## src/rtl/pcie_os_pkg.sv

```systemverilog
// Shared ordered-set definitions: OS type codes, scheduler state encoding and
// the default SKP insertion interval.
package pcie_os_pkg;

  localparam int unsigned OS_TYPE_W = 3;

  typedef logic [OS_TYPE_W-1:0] os_type_t;

  localparam os_type_t OS_TS1  = 3'b000;
  localparam os_type_t OS_TS2  = 3'b001;
  localparam os_type_t OS_SKP  = 3'b011;
  localparam os_type_t OS_IDLE = 3'b100;

  localparam int unsigned SKP_INTERVAL_DEFAULT = 1180;

  typedef enum logic [1:0] {
    ST_IDLE     = 2'd0,
    ST_START    = 2'd1,
    ST_WAIT_FIN = 2'd2
  } sched_state_e;

  typedef enum logic {
    OWNER_LTSSM = 1'b0,
    OWNER_SKP   = 1'b1
  } os_owner_e;

endpackage

```

## src/rtl/os_tx_scheduler_if.sv

```systemverilog
// LTSSM request/ack handshake and OS generator start/finish handshake.
// The scheduler takes the master view; the LTSSM/generator side takes the slave view.
interface os_tx_scheduler_if;
  import pcie_os_pkg::*;

  logic     LtssmReq;
  os_type_t LtssmOSType;
  logic     LtssmAck;
  logic     LtssmDone;
  logic     OSGeneratorStart;
  os_type_t OSType;
  logic     OSGeneratorBusy;
  logic     OSGeneratorFinish;

  modport master (
    input  LtssmReq,
    input  LtssmOSType,
    input  OSGeneratorBusy,
    input  OSGeneratorFinish,
    output LtssmAck,
    output LtssmDone,
    output OSGeneratorStart,
    output OSType
  );

  modport slave (
    output LtssmReq,
    output LtssmOSType,
    output OSGeneratorBusy,
    output OSGeneratorFinish,
    input  LtssmAck,
    input  LtssmDone,
    input  OSGeneratorStart,
    input  OSType
  );

endinterface

```

## src/rtl/skp_interval_timer.sv

```systemverilog
// L0 SKP interval counter: raises skp_pending_o every SKP_INTERVAL cycles of L0,
// queues at most one SKP, and drops it when the granted SKP finishes.
module skp_interval_timer
  import pcie_os_pkg::*;
#(
  parameter int unsigned SKP_INTERVAL = SKP_INTERVAL_DEFAULT
) (
  input  logic Pclk,
  input  logic Reset,
  input  logic l0_active_i,
  input  logic clr_i,
  output logic skp_pending_o
);

  localparam int unsigned       CNT_W = $clog2(SKP_INTERVAL);
  localparam logic [CNT_W-1:0]  LAST  = CNT_W'(SKP_INTERVAL - 1);

  logic [CNT_W-1:0] cnt_q, cnt_d;
  logic             pend_q, pend_d;

  // A wrap sets pending even if the previous SKP finishes in the same cycle.
  always_comb begin
    cnt_d  = cnt_q;
    pend_d = pend_q;
    if (!l0_active_i) begin
      cnt_d  = '0;
      pend_d = 1'b0;
    end else if (cnt_q == LAST) begin
      cnt_d  = '0;
      pend_d = 1'b1;
    end else begin
      cnt_d = cnt_q + CNT_W'(1);
      if (clr_i) begin
        pend_d = 1'b0;
      end
    end
  end

  always_ff @(posedge Pclk) begin
    if (!Reset) begin
      cnt_q  <= '0;
      pend_q <= 1'b0;
    end else begin
      cnt_q  <= cnt_d;
      pend_q <= pend_d;
    end
  end

  assign skp_pending_o = pend_q;

endmodule

```

## src/rtl/os_tx_scheduler.sv

```systemverilog
// Arbitrates the OS generator between LTSSM requests and periodic SKP insertion,
// counts completed LTSSM ordered sets, gates the TX FIFO and watchdogs the generator.
// Define OS_SKP_INSERT_EN to build the SKP interval timer and SKP owner path.
module os_tx_scheduler
  import pcie_os_pkg::*;
#(
  parameter int unsigned SKP_INTERVAL    = SKP_INTERVAL_DEFAULT,
  parameter int unsigned COUNT_WIDTH     = 16,
  parameter int unsigned WATCHDOG_CYCLES = 64
) (
  input  logic                   Pclk,
  input  logic                   Reset,
  input  logic                   L0Active,
  os_tx_scheduler_if.master      bus,
  input  logic                   CountClear,
  output logic [COUNT_WIDTH-1:0] OSCount,
  output logic                   HoldFIFOData,
  output logic                   WatchdogErr
);

  localparam int unsigned WD_W = $clog2(WATCHDOG_CYCLES + 1);

  sched_state_e           state_q, state_d;
  os_owner_e              owner_q, owner_d;
  os_type_t               ostype_q, ostype_d;
  logic                   start_q, start_d;
  logic                   ack_q, ack_d;
  logic                   done_q, done_d;
  logic                   err_q, err_d;
  logic                   hold_q, hold_d;
  logic [COUNT_WIDTH-1:0] count_q, count_d;
  logic [WD_W-1:0]        wdog_q, wdog_d;
  logic                   skp_pending;

`ifdef OS_SKP_INSERT_EN
  logic skp_clr_c;

  assign skp_clr_c = (state_q == ST_WAIT_FIN) && bus.OSGeneratorFinish &&
                     (owner_q == OWNER_SKP);

  skp_interval_timer #(
    .SKP_INTERVAL (SKP_INTERVAL)
  ) u_skp_timer (
    .Pclk          (Pclk),
    .Reset         (Reset),
    .l0_active_i   (L0Active),
    .clr_i         (skp_clr_c),
    .skp_pending_o (skp_pending)
  );

  // FIFO held outside L0, while a SKP is queued, and while a SKP is in flight.
  assign hold_d = !L0Active || skp_pending ||
                  ((owner_q == OWNER_SKP) && (state_q != ST_IDLE));
`else
  logic unused_skp_interval;

  assign unused_skp_interval = ^SKP_INTERVAL;
  assign skp_pending         = 1'b0;
  assign hold_d              = !L0Active || (state_q != ST_IDLE);
`endif

  // Next-state and registered-output logic.
  always_comb begin
    state_d  = state_q;
    owner_d  = owner_q;
    ostype_d = ostype_q;
    start_d  = 1'b0;
    ack_d    = 1'b0;
    done_d   = 1'b0;
    err_d    = 1'b0;
    count_d  = count_q;
    wdog_d   = wdog_q;

    unique case (state_q)
      ST_IDLE: begin
        wdog_d = '0;
        if (!bus.OSGeneratorBusy) begin
          if (skp_pending) begin
            state_d  = ST_START;
            owner_d  = OWNER_SKP;
            ostype_d = OS_SKP;
            start_d  = 1'b1;
          end else if (bus.LtssmReq) begin
            state_d  = ST_START;
            owner_d  = OWNER_LTSSM;
            ostype_d = bus.LtssmOSType;
            start_d  = 1'b1;
            ack_d    = 1'b1;
          end
        end
      end
      ST_START: begin
        state_d = ST_WAIT_FIN;
        wdog_d  = WD_W'(1);
      end
      ST_WAIT_FIN: begin
        // wdog_q counts cycles since the start pulse; finish beats the timeout.
        if (bus.OSGeneratorFinish) begin
          state_d = ST_IDLE;
          if (owner_q == OWNER_LTSSM) begin
            done_d = 1'b1;
            if (count_q != {COUNT_WIDTH{1'b1}}) begin
              count_d = count_q + COUNT_WIDTH'(1);
            end
          end
        end else if (wdog_q == WD_W'(WATCHDOG_CYCLES)) begin
          state_d = ST_IDLE;
          err_d   = 1'b1;
        end else begin
          wdog_d = wdog_q + WD_W'(1);
        end
      end
      default: begin
        state_d = ST_IDLE;
      end
    endcase

    if (CountClear) begin
      count_d = '0;
    end
  end

  always_ff @(posedge Pclk) begin
    if (!Reset) begin
      state_q  <= ST_IDLE;
      owner_q  <= OWNER_LTSSM;
      ostype_q <= '0;
      start_q  <= 1'b0;
      ack_q    <= 1'b0;
      done_q   <= 1'b0;
      err_q    <= 1'b0;
      hold_q   <= 1'b1;
      count_q  <= '0;
      wdog_q   <= '0;
    end else begin
      state_q  <= state_d;
      owner_q  <= owner_d;
      ostype_q <= ostype_d;
      start_q  <= start_d;
      ack_q    <= ack_d;
      done_q   <= done_d;
      err_q    <= err_d;
      hold_q   <= hold_d;
      count_q  <= count_d;
      wdog_q   <= wdog_d;
    end
  end

  assign bus.OSGeneratorStart = start_q;
  assign bus.OSType           = ostype_q;
  assign bus.LtssmAck         = ack_q;
  assign bus.LtssmDone        = done_q;
  assign OSCount              = count_q;
  assign HoldFIFOData         = hold_q;
  assign WatchdogErr          = err_q;

endmodule
```

## src/flat_wrapper.sv

```systemverilog
// flat-port wrapper written by rule: the top's interface ports become plain ports
module os_tx_scheduler_flat import pcie_os_pkg::*;
#(
  parameter int unsigned SKP_INTERVAL    = SKP_INTERVAL_DEFAULT,
  parameter int unsigned COUNT_WIDTH     = 16,
  parameter int unsigned WATCHDOG_CYCLES = 64
)
  (Pclk, Reset, L0Active, CountClear, OSCount, HoldFIFOData, WatchdogErr, bus_LtssmReq, bus_LtssmOSType, bus_OSGeneratorBusy, bus_OSGeneratorFinish, bus_LtssmAck, bus_LtssmDone, bus_OSGeneratorStart, bus_OSType);
  os_tx_scheduler_if bus_i ();
  input  logic Pclk;
  input  logic Reset;
  input  logic L0Active;
  input  logic CountClear;
  output logic [COUNT_WIDTH-1:0] OSCount;
  output logic HoldFIFOData;
  output logic WatchdogErr;
  input wire logic [$bits(bus_i.LtssmReq)-1:0] bus_LtssmReq;
  input wire logic [$bits(bus_i.LtssmOSType)-1:0] bus_LtssmOSType;
  input wire logic [$bits(bus_i.OSGeneratorBusy)-1:0] bus_OSGeneratorBusy;
  input wire logic [$bits(bus_i.OSGeneratorFinish)-1:0] bus_OSGeneratorFinish;
  output wire logic [$bits(bus_i.LtssmAck)-1:0] bus_LtssmAck;
  output wire logic [$bits(bus_i.LtssmDone)-1:0] bus_LtssmDone;
  output wire logic [$bits(bus_i.OSGeneratorStart)-1:0] bus_OSGeneratorStart;
  output wire logic [$bits(bus_i.OSType)-1:0] bus_OSType;
  assign bus_i.LtssmReq = bus_LtssmReq;
  assign bus_i.LtssmOSType = bus_LtssmOSType;
  assign bus_i.OSGeneratorBusy = bus_OSGeneratorBusy;
  assign bus_i.OSGeneratorFinish = bus_OSGeneratorFinish;
  assign bus_LtssmAck = bus_i.LtssmAck;
  assign bus_LtssmDone = bus_i.LtssmDone;
  assign bus_OSGeneratorStart = bus_i.OSGeneratorStart;
  assign bus_OSType = bus_i.OSType;
  os_tx_scheduler #(.SKP_INTERVAL(SKP_INTERVAL), .COUNT_WIDTH(COUNT_WIDTH), .WATCHDOG_CYCLES(WATCHDOG_CYCLES)) u_core (.Pclk(Pclk), .Reset(Reset), .L0Active(L0Active), .bus(bus_i), .CountClear(CountClear), .OSCount(OSCount), .HoldFIFOData(HoldFIFOData), .WatchdogErr(WatchdogErr));
endmodule
```

## config.mk

```make
export PLATFORM = asap7
export DESIGN_NAME = os_tx_scheduler_flat
export DESIGN_NICKNAME = d
export VERILOG_FILES = /design/src/rtl/pcie_os_pkg.sv /design/src/rtl/os_tx_scheduler_if.sv /design/src/rtl/skp_interval_timer.sv /design/src/rtl/os_tx_scheduler.sv /design/src/flat_wrapper.sv
export SDC_FILE = /design/constraint.sdc
export NUM_CORES = 1
export LEC_CHECK = 0
export BUFFER_PORTS_ARGS = -buffer_cell BUFx2_ASAP7_75t_R
export CORE_MARGIN = 1
export CORE_UTILIZATION = 59
export CORNER = BC
export CTS_CLUSTER_DIAMETER = 8
export DETAILED_ROUTE_END_ITERATION = 6
export PLACE_DENSITY = 0.85
export SLEW_MARGIN = 25
export SYNTH_ARGS = -nofsm -noshare
export SYNTH_HDL_FRONTEND = slang
export SYNTH_SLANG_ARGS = --single-unit
```

## constraint.sdc

```tcl
# times in ps, capacitances in fF
create_clock -name Pclk -period 380 [get_ports Pclk]
set_input_delay 38 -clock Pclk [delete_from_list [all_inputs] [get_ports Pclk]]
set_output_delay 38 -clock Pclk [all_outputs]
set_load 1 [all_outputs]
```

==> Word level (Yosys, flattened, before mapping) <==
Index checks and enable logic that the tools add are counted.
{ "totals": {"reg_bits": 32, "elab_cells": 46, "latchBits": 0, "ramBits": 0, "mem_count": 0, "romBits": 0, "in_bits": 10, "output_inout_bits": 24} }
{ "classes": {"reduce_logical": 13, "n_eq_ne": 9, "n_mul": 0, "n_mux": 10, "add_sub_neg": 2, "n_div": 0, "magnitude_cmp": 0, "n_shift": 0, "n_bitwise": 4} }
{ "op_table": {"columns": ["operator", "count"], "rows": [
  ["$pmux 7 s3", 1],
  ["$add 16x1->16 const B", 1],
  ["$ne 16x16->1 const B", 1],
  ["$reduce_and 3->1", 5],
  ["$mux 7", 2],
  ["$mux 2", 4],
  ["$ne 2x2->1 const B", 4],
  ["$add 7x1->7 const B", 1],
  ["$eq 7x7->1 const B", 1],
  ["$pmux 2 s3", 1],
  ["$reduce_or 3->1", 2],
  ["$not 1->1", 4],
  ["$ne 3x2->1 const B", 1],
  ["$reduce_bool 3->1", 1],
  ["$eq 2x1->1 const B", 1],
  ["$eq 2x2->1 const B", 1],
  ["$logic_not 2->1", 1],
  ["$mux 1", 2],
  ["$reduce_bool 2->1", 1],
  ["$reduce_or 2->1", 1],
  ["$logic_not 1->1", 1],
  ["$logic_or 1x1->1", 1]
]} }

==> Depth between registers and ports, before layout <==
Gate-level depths: netlist (run 1).
{ "logic_depth": {"ltp_word": 4, "ltp_mapped": 7, "depth_no_buf": 5} }

==> Worst setup path after synthesis (run 1) <==
OpenSTA, ideal clock, no wires.
{ "synth_timing": {"kind": "register to register", "from": "reg u_core.count_q[1] (netlist: u_core.OSCount[1])", "to": "reg u_core.count_q[14] (netlist: u_core.OSCount[14])", "t_arrival_ps": 178.4, "setup_slack_ps": 186.7, "setup_ps": 14.9, "path_stages_with_launch": 7, "n_path_buf": 1, "cell_sequence": "DFFHQNx1 BUFx6f OR5x1 OR3x2 OR5x1 XNOR2x1 AND2x4"} }
{ "synth_via": {"elab_chain_cells": 2, "elab_cells_between_ends": 3, "cone_classes": "add/sub: 1; eq/ne: 1; reduce/logical: 1"} }
{ "synth_lines": {"columns": ["item", "line_no", "rtl"], "rows": [
  ["start: declaration", "os_tx_scheduler.sv:31", "logic [COUNT_WIDTH-1:0] count_q, count_d;"],
  ["start signal: assignment", "os_tx_scheduler.sv:144", "count_q <= count_d;"],
  ["branches (longest 2 deep; another with $add 16x1->16)", null, null]
]} }
Parallel ways; which one is timed is not known.
A chain may end at the register's enable or synchronous reset.

==> Worst setup path after layout (run 1) <==
Ends and elaborated chain as after synthesis.

==> summary.log, run 1 <==
INFO  worst_setup_path crit_path_max_fanout=7
INFO  drt            route.final.wire_length=369microns
INFO  drt            drc=0
INFO  sta            final_hold_viol_count=0
INFO  placement      port_buffers=33
INFO  floorplan      fp.coreArea=35.93squm
INFO  layout         n_antenna_cell=0
INFO  global_routing gr-usage-all-layers=0.07218
INFO  clock_network  post-cts-setup-buffers=0
INFO  logic_synthesis syn-num-nets=186
INFO  worst_setup_path cp-start-kind=flop
INFO  global_routing globalRoute.totalOverflow=0
INFO  logic_synthesis yosys.area.top_type=DFFHQNx1_ASAP7_75t_R
INFO  layout         fin_area=25.84squm
INFO  floorplan      number_of_rows_in_the_core_area=22
INFO  worst_setup_path critical_path.cell_chain=OR5x1 -> OR3x2 -> OR5x1 -> XNOR2x1 -> AND2x4
INFO  placement      gpl.final_weighted_congestion=0.5016
INFO  hold_path      min-delay-path-class=in2reg
INFO  logic_synthesis syn_avg_cell_area=0.1258squm
INFO  global_routing grt_start_max_net_pins=17
INFO  power          p_leak=15.76nW
INFO  clock_network  clkTransAtPathRegs=23ps
INFO  power          power_per_cell_area=8894mW/mm^2
INFO  worst_setup_path timing.reg2reg.setup_slack=175ps
INFO  global_routing grt_pass1_vias=1585
INFO  clock_network  worst_skew_pair.late_latency=37ps
INFO  layout         layout_common_cells=39 x BUFx2_ASAP7_75t_R, 32 x INVx1_ASAP7_75t_R, 32 x DFFHQNx1_ASAP7_75t_R
INFO  clock_network  holdBufCountCts=0
INFO  drt            vias_per_cell=6.238
INFO  global_routing grt_first_pass_wirelength=624microns
INFO  logic_synthesis seq_area_frac_synth=0.4213
INFO  drt            initialDrtViolationCount=12
INFO  layout         post_route_core_utilization=0.7192
INFO  clock_network  cts_tree=built
INFO  worst_setup_path crit_top_cell=OR5x1_ASAP7_75t_R
INFO  placement      place.detailed.hpwl=289.1microns
INFO  worst_setup_path cp.required=411ps
INFO  sta            finalCritPeriodShare=0.5405
INFO  logic_synthesis synth_largest_type_area_fraction=0.4213
INFO  clock_network  cts.repair.resized=0
INFO  sta            finalCriticalPeriod=205.4ps
INFO  clock_network  cts_num_sinks=32
INFO  logic_synthesis ys_top_cells_by_area=DFFHQNx1_ASAP7_75t_R 42%, OR3x1_ASAP7_75t_R 6.7%, INVx1_ASAP7_75t_R 6.3%
INFO  floorplan      design.portCount=34
INFO  layout         final_common_cell=BUFx2_ASAP7_75t_R
INFO  sta            timing_worst_slew_pin_value=53.19ps
INFO  layout         synthToLayoutAreaGrowth=16.66%
INFO  sta            tns=0ps
INFO  sta            setup_violations=0
INFO  run_status     result_of_the_run=complete, no violations
INFO  drt            num_vias=1572
INFO  clock_network  cts_made_buffers=5
INFO  worst_setup_path cp_slowest_cell=DFFHQNx1_ASAP7_75t_R
INFO  drt            drt-pass1-iter-count=2
INFO  drt            drt-wirelength-per-cell=1.464microns
INFO  sta            maxClockFrequency=4.869GHz
INFO  sta            rsz0062_at_grt=false
INFO  worst_setup_path worst-setup-path-type=reg2reg
INFO  floorplan      die_height=8.126microns
INFO  logic_synthesis yosysUniqueCellTypes=28
INFO  clock_network  cts_buffer_depth=2
INFO  floorplan      initial_utilization=0.6165
INFO  floorplan      die-area=66.03squm
INFO  clock_network  cts-root-buf=BUFx2_ASAP7_75t_R
INFO  sta            report.final.slew_viol_count=0
INFO  worst_setup_path cp_top_family=simple AND/OR/NAND/NOR gates
INFO  sta            max-slew-margin-rel=0.8338
INFO  logic_synthesis ys.warnings.count=1
INFO  power          ir_drop=2.326mV
INFO  logic_synthesis synth_seq_cells=32
INFO  worst_setup_path endpoint_kind=flop
INFO  worst_setup_path critical_path_buf_inv_count=0
INFO  sta            finalClockSkew=3.220ps
INFO  layout         final_layout_size_suffix_gt1_frac=0.3413
INFO  run            maxCapViolCount=0
INFO  logic_synthesis syn-instance-count=176
INFO  worst_setup_path max_stage_delay=58ps
INFO  logic_synthesis syn_area=22.15squm
INFO  worst_setup_path signal_arrival_time_at_the_worst_endpoint=236ps
INFO  placement      placement_cell_area=25.09squm
INFO  clock_network  cts_htree_levels=2
INFO  floorplan      die_x=8.126microns
INFO  drt            ant_nets=0
INFO  layout         layout.nets=217
## per-stage QoR
step	instances	setup slack, ps	total power [mW]	hold WS (ps)
finish	252	174.6	0.2298	13.39
floorplan	176	186.7	0.1460	37.17
detailed placement	244	172.7	0.1501	40.93
CTS	252	175.8	0.2305	12.30
global placement	244	175.5	0.1497	38.68
global route	252	171.9	0.2344	11.93
## routing by layer
metal,wire length [microns],global-route usage,share of wire
M4,27,0.02934,0.073
M3,190,0.1472,0.51
M2,130,0.1374,0.35
M6,0,0,0
M5,21,0.03997,0.057
M7,0,0,0
## power by group
group | internal [mW] | switching, mW
registers | 0.128 | 0.00207
logic | 0.00691 | 0.00764
clock network | 0.0401 | 0.0447
total | 0.175 | 0.0544
## path summary, 6_finish.rpt
check                   startpoint                    to  depth (start not counted)
max              u_core.OSCount[1]    u_core.OSCount[14]                          5
min          bus_OSGeneratorFinish  u_core.bus.LtssmDone                          2
max reg2reg      u_core.OSCount[1]    u_core.OSCount[14]                          5
min reg2reg       u_core.wdog_q[2]      u_core.wdog_q[2]                          1
## area by class of cell
cell class / count / area (sq um)
clock inverter: 1 / 0.07290
tap: 44 / 1.283
multi-input combinational: 103 / 10.67
clock buffer: 7 / 0.6707
fill: 183 / 10.09
inverter: 32 / 1.400
sequential: 32 / 9.331
timing repair buffer: 33 / 2.406
## cells by family after synthesis
family,after synthesis,share of synthesized area
flip-flops,32,0.4213
buffers and inverters,41,0.09677
AND/OR/NAND/NOR,71,0.3068
XOR/XNOR,5,0.03752
AO/OA/AOI/OAI,27,0.1376
## Yosys cell counts
cell,instances
AND2x2_ASAP7_75t_R,7
AND4x1_ASAP7_75t_R,5
OA21x2_ASAP7_75t_R,3
OR2x4_ASAP7_75t_R,1
OA211x2_ASAP7_75t_R,8
XNOR2x1_ASAP7_75t_R,2
INVx1_ASAP7_75t_R,32
BUFx6f_ASAP7_75t_R,1
AOI21x1_ASAP7_75t_R,3
AND2x4_ASAP7_75t_R,1
OR5x1_ASAP7_75t_R,2
NAND2x1_ASAP7_75t_R,12
OAI21x1_ASAP7_75t_R,11
NOR3x1_ASAP7_75t_R,2
OR2x2_ASAP7_75t_R,3
XOR2x2_ASAP7_75t_R,1
OR3x1_ASAP7_75t_R,17
XNOR2x2_ASAP7_75t_R,2
AO21x1_ASAP7_75t_R,2
BUFx3_ASAP7_75t_R,1
OR3x2_ASAP7_75t_R,2
DFFHQNx1_ASAP7_75t_R,32
AND5x1_ASAP7_75t_R,2
AND3x1_ASAP7_75t_R,9
OR4x1_ASAP7_75t_R,5
OR4x2_ASAP7_75t_R,2
NOR2x1_ASAP7_75t_R,1
BUFx2_ASAP7_75t_R,7
## sequential cells by signal, indices dropped and copies added, names as in the netlist
name / count
u_core.bus.OSGeneratorStart: 1
u_core.WatchdogErr: 1
u_core.bus.LtssmDone: 1
u_core.HoldFIFOData: 1
u_core.bus.OSType: 3
u_core.OSCount: 16
u_core.state_q: 2
u_core.wdog_q: 7
(Power assumes the default switching activity.)
==> run 2, diff against run 1 <==
Settings changed: CORE_UTILIZATION 59 to 50, PLACE_DENSITY 0.85 to 0.77.
Clock period 380 ps to 177 ps, I/O delays scaled along.
==> summary.log, run 2 (synthesis gave the netlist of run 1 again) <==
INFO  worst_setup_path crit_top_cell=OR3x1_ASAP7_75t_R [was OR5x1_ASAP7_75t_R]
INFO  layout         fin_area=29.57squm [was 25.84 sq um]
INFO  floorplan      die_x=8.655microns [was 8.126 microns]
INFO  sta            maxClockFrequency=5.431GHz [was 4.869 GHz]
INFO  clock_network  cts_htree_levels=2 [unchanged]
INFO  drt            initialDrtViolationCount=34 [was 12]
INFO  clock_network  cts_buffer_depth=2 [unchanged]
INFO  floorplan      die-area=74.91squm [was 66.03 sq um]
INFO  layout         n_antenna_cell=0 [unchanged]
INFO  drt            m3_length=238microns [was 190 microns]
INFO  placement      dp_worst_setup_slack=-12.71ps [was 172.7 ps]
INFO  worst_setup_path r2r-start=u_core.OSCount[4] [was u_core.OSCount[1]]
INFO  worst_setup_path signal_arrival_time_at_the_worst_endpoint=214ps [was 236 ps]
INFO  sta            timing_worst_slew_pin_value=52.66ps [was 53.19 ps]
INFO  clock_network  cts_num_sinks=32 [unchanged]
INFO  power          ir_drop=4.097mV [was 2.326 mV]
INFO  placement      place.detailed.hpwl=344.4microns [was 289.1 microns]
INFO  sta            setup_violations=6 [was 0]
INFO  placement      gpl.final_weighted_congestion=0.4841 [was 0.5016]
INFO  worst_setup_path timing.critical_path.from=u_core.OSCount[4] [was u_core.OSCount[1]]
INFO  clock_network  cts_made_buffers=5 [unchanged]
INFO  sta            report.final.slew_viol_count=0 [unchanged]
INFO  sta            max-slew-margin-rel=0.8354 [was 0.8338]
INFO  worst_setup_path cp_slowest_cell=OR5x1_ASAP7_75t_R [was DFFHQNx1_ASAP7_75t_R]
INFO  layout         final_common_cell=BUFx2_ASAP7_75t_R [unchanged]
INFO  sta            setup_ws=-7.125ps [was 174.6 ps]
INFO  floorplan      initial_utilization=0.5188 [was 0.6165]
INFO  drt            num_vias=1766 [was 1572]
INFO  floorplan      die_height=8.655microns [was 8.126 microns]
INFO  worst_setup_path cp-start-kind=flop [unchanged]
INFO  worst_setup_path cp.required=207ps [was 411 ps]
INFO  drt            ant_nets=0 [unchanged]
INFO  power          total_power=0.5390mW [was 0.2298 mW]
INFO  drt            vias_per_cell=5.966 [was 6.238]
INFO  clock_network  clkTransAtPathRegs=23ps [about the same]
INFO  global_routing globalRoute.totalOverflow=0 [unchanged]
INFO  sta            finalClockSkew=3.036ps [was 3.220 ps]
INFO  layout         synthToLayoutAreaGrowth=33.51% [was 16.66%]
INFO  placement      dp.cells=278 [was 244]
INFO  sta            rsz0062_at_grt=true [was false]
INFO  clock_network  worst_skew_pair.late_latency=37ps [about the same]
INFO  drt            route.final.wire_length=439microns [was 369 microns]
INFO  power          p_leak=21.17nW [was 15.76 nW]
INFO  worst_setup_path endpoint_kind=flop [unchanged]
INFO  worst_setup_path critical_path.cell_chain=OR5x1 -> OR3x1 -> OR3x1 -> XNOR2x2 -> AND2x2 [was OR5x1 -> OR3x2 -> OR5x1 -> XNOR2x1 -> AND2x4]
INFO  power          power_per_cell_area=18230mW/mm^2 [was 8894 mW/mm^2]
INFO  layout         post_route_core_utilization=0.6926 [was 0.7192]
INFO  sta            finalCritPeriodShare=1.040 [was 0.5405]
INFO  worst_setup_path max_stage_delay=43ps [was 58 ps]
INFO  placement      placement_cell_area=27.85squm [was 25.09 sq um]
INFO  drt            m2_wire_length=151microns [was 130 microns]
INFO  global_routing gr-usage-all-layers=0.07655 [was 0.07218]
INFO  drt            drt-pass1-iter-count=2 [unchanged]
INFO  floorplan      design.portCount=34 [unchanged]
INFO  global_routing grt_pass1_vias=1812 [was 1585]
INFO  layout         final_layout_size_suffix_gt1_frac=0.4556 [was 0.3413]
INFO  global_routing grt_first_pass_wirelength=747microns [was 624 microns]
INFO  run            maxCapViolCount=0 [unchanged]
INFO  run_status     failed_checks=setup timing
INFO  layout         post_layout_nonfiller_instances=296 [was 252]
INFO  drt            drt-wirelength-per-cell=1.483microns [was 1.464 microns]
INFO  worst_setup_path worst-setup-path-type=reg2reg [unchanged]
INFO  drt            wl_m4=29microns [was 27 microns]
INFO  clock_network  cts_tree=built [unchanged]
INFO  worst_setup_path crit_path_max_fanout=4 [was 7]
INFO  worst_setup_path cp_top_family=simple AND/OR/NAND/NOR gates [unchanged]
INFO  sta            finalCriticalPeriod=184.1ps [was 205.4 ps]
INFO  clock_network  cts-root-buf=BUFx2_ASAP7_75t_R [unchanged]
INFO  floorplan      number_of_rows_in_the_core_area=24 [was 22]
INFO  drt            drc=0 [unchanged]
INFO  floorplan      fp.coreArea=42.69squm [was 35.93 sq um]
INFO  hold_path      min-delay-path-class=in2reg [unchanged]
INFO  hold_path      hp-start=L0Active [was bus_OSGeneratorFinish]
INFO  layout         layout.nets=257 [was 217]
INFO  global_routing grt_start_max_net_pins=17 [unchanged]
INFO  placement      port_buffers=33 [unchanged]
INFO  run_status     result_of_the_run=complete, but fails checks [was complete, no violations]
INFO  worst_setup_path critical_path_buf_inv_count=0 [unchanged]
INFO  layout         largest_reg_flops=16 [unchanged]
INFO  sta            final_hold_viol_count=0 [unchanged]
INFO  layout         layout_common_cells=46 x BUFx2_ASAP7_75t_R, 32 x INVx1_ASAP7_75t_R, 32 x BUFx3_ASAP7_75t_R [was 39 x BUFx2_ASAP7_75t_R, 32 x INVx1_ASAP7_75t_R, 32 x DFFHQNx1_ASAP7_75t_R]
## run 2: changes by cell type in the layout (fill, tap and decap cells not counted), sizes merged
cell / previous run / this run
BUF: 40 / 81
INV: 33 / 32
## run 2: area by class of cell
cell class,instances,area (sq um)
fill,221,13.12
multi-input combinational,103,10.69
sequential,32,9.346
timing repair buffer,73,5.788
inverter,32,1.400
tap,48,1.400
clock buffer,8,0.9477
## run 2: timing repair
item | CTS | global route
setup buffers | 2 | 1
endpoints found under the hold margin | 6 | 1
endpoints found under the setup margin | 7 | 10
pin swaps | 8 | 3
gates resized for setup | 0 | 1
hold buffers | 7 | 1
## run 2: stage by stage
| step | hold slack (ps) | TNS [ps] |
|---|---|---|
| 2_1_floorplan | 18.39 | -63.27 |
| 3_3_place_gp | 35.07 | -23.09 |
| 3_5_place_dp | 35.11 | -44.83 |
| 4_1_cts | 0.4044 | -12.77 |
| 5_1_grt | 2.615 | -44.93 |
| 6_report | 3.304 | -20.10 |
## run 2: tightest hold or removal path, cell delays in order
cell	delay, ps
BUFx2_ASAP7_75t_R	10
AND4x1_ASAP7_75t_R	21
INVx1_ASAP7_75t_R	5
## run 2: path summary, 6_finish.rpt
check                        endpoint  slack [ps]  cells past startpoint
setup / recovery   u_core.OSCount[11]          -7                      5
hold / removal    u_core.HoldFIFOData           3                      3
setup reg to reg   u_core.OSCount[11]          -7                      5
hold reg to reg      u_core.wdog_q[2]          48                      2
## run 2: metal layers
metal  up-vias  share of wire  track usage
M5           0          0.043      0.02965
M6           0              0            0
M3          95           0.54       0.1745
M7           -              0            0
M4          28          0.066      0.02450
M2         918           0.34       0.1397
M1         725              -            -
## run 2: report_power, final
part | switching (mW) | internal, mW
logic | 0.0190 | 0.0201
clock network | 0.0935 | 0.127
registers | 0.00364 | 0.275
==> run 3, diff against run 2 <==
Settings changed: SETUP_SLACK_MARGIN set to 40.0.
==> summary.log, run 3 (synthesis gave the netlist of run 1 again) <==
INFO  run_status     result_of_the_run=complete, but fails checks [unchanged]
INFO  run_status     failed_checks=setup timing [unchanged]
INFO  clock_network  worst_skew_pair.late_latency=38ps [was 37 ps]
INFO  worst_setup_path timing.reg2reg.setup_slack=-5ps [was -7 ps]
INFO  power          ir_drop=3.102mV [was 4.097 mV]
INFO  global_routing grt_pass1_vias=1794 [was 1812]
INFO  clock_network  cts-root-buf=BUFx2_ASAP7_75t_R [unchanged]
INFO  worst_setup_path worst-setup-path-type=reg2reg [unchanged]
INFO  power          p_leak=24.69nW [was 21.17 nW]
INFO  layout         multi_input_logic_area=10.70squm [was 10.69 sq um]
INFO  sta            final_hold_viol_count=0 [unchanged]
INFO  layout         post_route_core_utilization=0.7312 [was 0.6926]
INFO  worst_setup_path crit_path_max_fanout=4 [unchanged]
INFO  worst_setup_path crit_top_cell=OR3x1_ASAP7_75t_R [unchanged]
INFO  worst_setup_path max_stage_delay=41ps [was 43 ps]
INFO  drt            drc=0 [unchanged]
INFO  drt            vias_per_cell=5.858 [was 5.966]
INFO  worst_setup_path rr_worst_depth=5 [unchanged]
INFO  global_routing grt_start_max_net_pins=17 [unchanged]
INFO  drt            initialDrtViolationCount=22 [was 34]
INFO  drt            drt-pass1-iter-count=4 [was 2]
INFO  clock_network  clkTransAtPathRegs=22ps [was 23 ps]
INFO  sta            max-slew-margin-rel=0.8426 [was 0.8354]
INFO  sta            finalCritPeriodShare=1.027 [was 1.040]
INFO  clock_network  cts_num_sinks=32 [unchanged]
INFO  drt            ant_nets=0 [unchanged]
INFO  drt            wl_m4=37microns [was 29 microns]
INFO  floorplan      die_height=8.655microns [unchanged]
INFO  layout         final_common_cell=BUFx3_ASAP7_75t_R [was BUFx2_ASAP7_75t_R]
INFO  drt            m2_wire_length=155microns [was 151 microns]
INFO  clock_network  cts_made_buffers=5 [unchanged]
INFO  worst_setup_path critical_path.cell_chain=OR5x1 -> OR3x1 -> OR3x1 -> XNOR2x2 -> AND2x2 [unchanged]
INFO  layout         sequential_cell_area=9.375squm [was 9.346 sq um]
INFO  layout         synthToLayoutAreaGrowth=40.95% [was 33.51%]
INFO  placement      dp_worst_setup_slack=-10.20ps [was -12.71 ps]
INFO  drt            drt-wirelength-per-cell=1.476microns [was 1.483 microns]
INFO  floorplan      initial_utilization=0.5188 [unchanged]
INFO  sta            rsz0062_at_grt=true [unchanged]
INFO  floorplan      design.portCount=34 [unchanged]
INFO  run            maxCapViolCount=0 [unchanged]
INFO  worst_setup_path cp_slowest_cell=DFFHQNx1_ASAP7_75t_R [was OR5x1_ASAP7_75t_R]
INFO  worst_setup_path cp_top_family=simple AND/OR/NAND/NOR gates [unchanged]
INFO  worst_setup_path critical_path_cell_count=5 [unchanged]
INFO  global_routing globalRoute.totalOverflow=0 [unchanged]
INFO  placement      place.detailed.hpwl=317.7microns [was 344.4 microns]
INFO  sta            finalCriticalPeriod=181.7ps [was 184.1 ps]
INFO  power          power_per_cell_area=15220mW/mm^2 [was 18230 mW/mm^2]
INFO  layout         final_layout_size_suffix_gt1_frac=0.5402 [was 0.4556]
INFO  sta            timing_worst_slew_pin_value=50.36ps [was 52.66 ps]
INFO  worst_setup_path cp-start-kind=flop [unchanged]
INFO  layout         layout_common_cells=49 x BUFx3_ASAP7_75t_R, 37 x BUFx2_ASAP7_75t_R, 29 x DFFHQNx1_ASAP7_75t_R [was 46 x BUFx2_ASAP7_75t_R, 32 x INVx1_ASAP7_75t_R, 32 x BUFx3_ASAP7_75t_R]
INFO  drt            m3_length=243microns [was 238 microns]
INFO  sta            setup_ws=-4.732ps [was -7.125 ps]
INFO  worst_setup_path r2r-start=u_core.OSCount[3] [was u_core.OSCount[4]]
INFO  sta            timing.hold.ws=2.463ps [was 3.304 ps]
INFO  layout         post_layout_nonfiller_instances=309 [was 296]
INFO  power          total_power=0.4751mW [was 0.5390 mW]
INFO  worst_setup_path endpoint_kind=flop [unchanged]
INFO  placement      port_buffers=33 [unchanged]
INFO  worst_setup_path signal_arrival_time_at_the_worst_endpoint=212ps [was 214 ps]
INFO  sta            maxClockFrequency=5.503GHz [was 5.431 GHz]
INFO  worst_setup_path crit_path_end=u_core.OSCount[11] [unchanged]
INFO  layout         largest_reg_flops=16 [unchanged]
INFO  worst_setup_path timing.critical_path.from=u_core.OSCount[3] [was u_core.OSCount[4]]
INFO  sta            finalClockSkew=3.094ps [was 3.036 ps]
INFO  clock_network  cts_buffer_depth=2 [unchanged]
INFO  hold_path      min-delay-path-class=in2reg [unchanged]
INFO  floorplan      fp.coreArea=42.69squm [unchanged]
INFO  floorplan      number_of_rows_in_the_core_area=24 [unchanged]
INFO  sta            tns=-15.49ps [was -20.10 ps]
INFO  global_routing grt_first_pass_wirelength=750microns [was 747 microns]
INFO  layout         layout.nets=270 [was 257]
INFO  drt            num_vias=1810 [was 1766]
INFO  layout         fin_area=31.22squm [was 29.57 sq um]
INFO  placement      placement_cell_area=27.47squm [was 27.85 sq um]
INFO  placement      dp.cells=273 [was 278]
INFO  layout         fillerInstances=222 [was 221]
INFO  worst_setup_path critical_path_buf_inv_count=0 [unchanged]
INFO  clock_network  cts_htree_levels=2 [unchanged]
INFO  sta            setup_violations=6 [unchanged]
INFO  global_routing gr-usage-all-layers=0.07706 [was 0.07655]
INFO  floorplan      die-area=74.91squm [unchanged]
INFO  layout         n_antenna_cell=0 [unchanged]
INFO  worst_setup_path worst_r2r_endpoint=u_core.OSCount[11] [unchanged]
INFO  sta            report.final.slew_viol_count=0 [unchanged]
INFO  placement      gpl.final_weighted_congestion=0.5164 [was 0.4841]
INFO  floorplan      die_x=8.655microns [unchanged]
INFO  drt            route.final.wire_length=456microns [was 439 microns]
INFO  clock_network  cts_tree=built [unchanged]
INFO  worst_setup_path cp.required=208ps [was 207 ps]
[run 3: cell count changes in the layout (fill, tap and decap cells not counted), moves of 3 or more]
cell	change
INVx2_ASAP7_75t_R	+9
INVx3_ASAP7_75t_R	+3
INVx1_ASAP7_75t_R	-12
BUFx6f_ASAP7_75t_R	+7
BUFx3_ASAP7_75t_R	+17
BUFx2_ASAP7_75t_R	-9
[run 3: worst min-delay path by stage]
stage / startpoint / end / slack, ps / depth (start not counted)
2_1_floorplan: bus_OSGeneratorFinish / u_core.bus.LtssmDone / 18 / 1
3_3_place_gp: bus_OSGeneratorFinish / u_core.bus.LtssmDone / 35 / 2
3_5_place_dp: bus_OSGeneratorFinish / u_core.bus.LtssmDone / 36 / 2
4_1_cts: bus_OSGeneratorBusy / u_core.state_q[0] / 1 / 3
5_1_grt: bus_OSGeneratorBusy / u_core.state_q[0] / 0.4 / 3
6_report: bus_OSGeneratorBusy / u_core.state_q[0] / 2 / 3
[run 3: area by class of cell]
type                    count  share of cell area
repair buffers             86              0.2401
flip-flops and latches     32              0.3003
well taps                  48             0.04484
multi-input cells         103              0.3428
clock buffers               8             0.02008
inverters                  32             0.05184
[run 3: power by group]
group          internal (mW)  switching (mW)  total, mW
Combinational         0.0194          0.0193     0.0387
Sequential             0.276         0.00340      0.279
Clock                 0.0658          0.0915      0.157
Total                  0.361           0.114      0.475
[run 3: routing by layer]
metal,vias up,global-route usage,part of all wire
M1,752,-,-
M2,934,0.1455,0.34
M3,93,0.1619,0.53
M4,31,0.03430,0.081
M5,0,0.03250,0.044
M6,0,0,0
M7,-,0,0
[run 3: tightest hold or removal path, delay by kind of cell]
family	cells	cell delay [ps]
buffers and inverters	2	17
and+or+nand+nor	1	16
[run 3: timing repair]
action,in CTS,in global routing
hold buffers,7,0
gates resized for setup,15,19
setup buffers,12,9
endpoints found under the setup margin,34,40
endpoints found under the hold margin,6,0
pin swaps,23,13
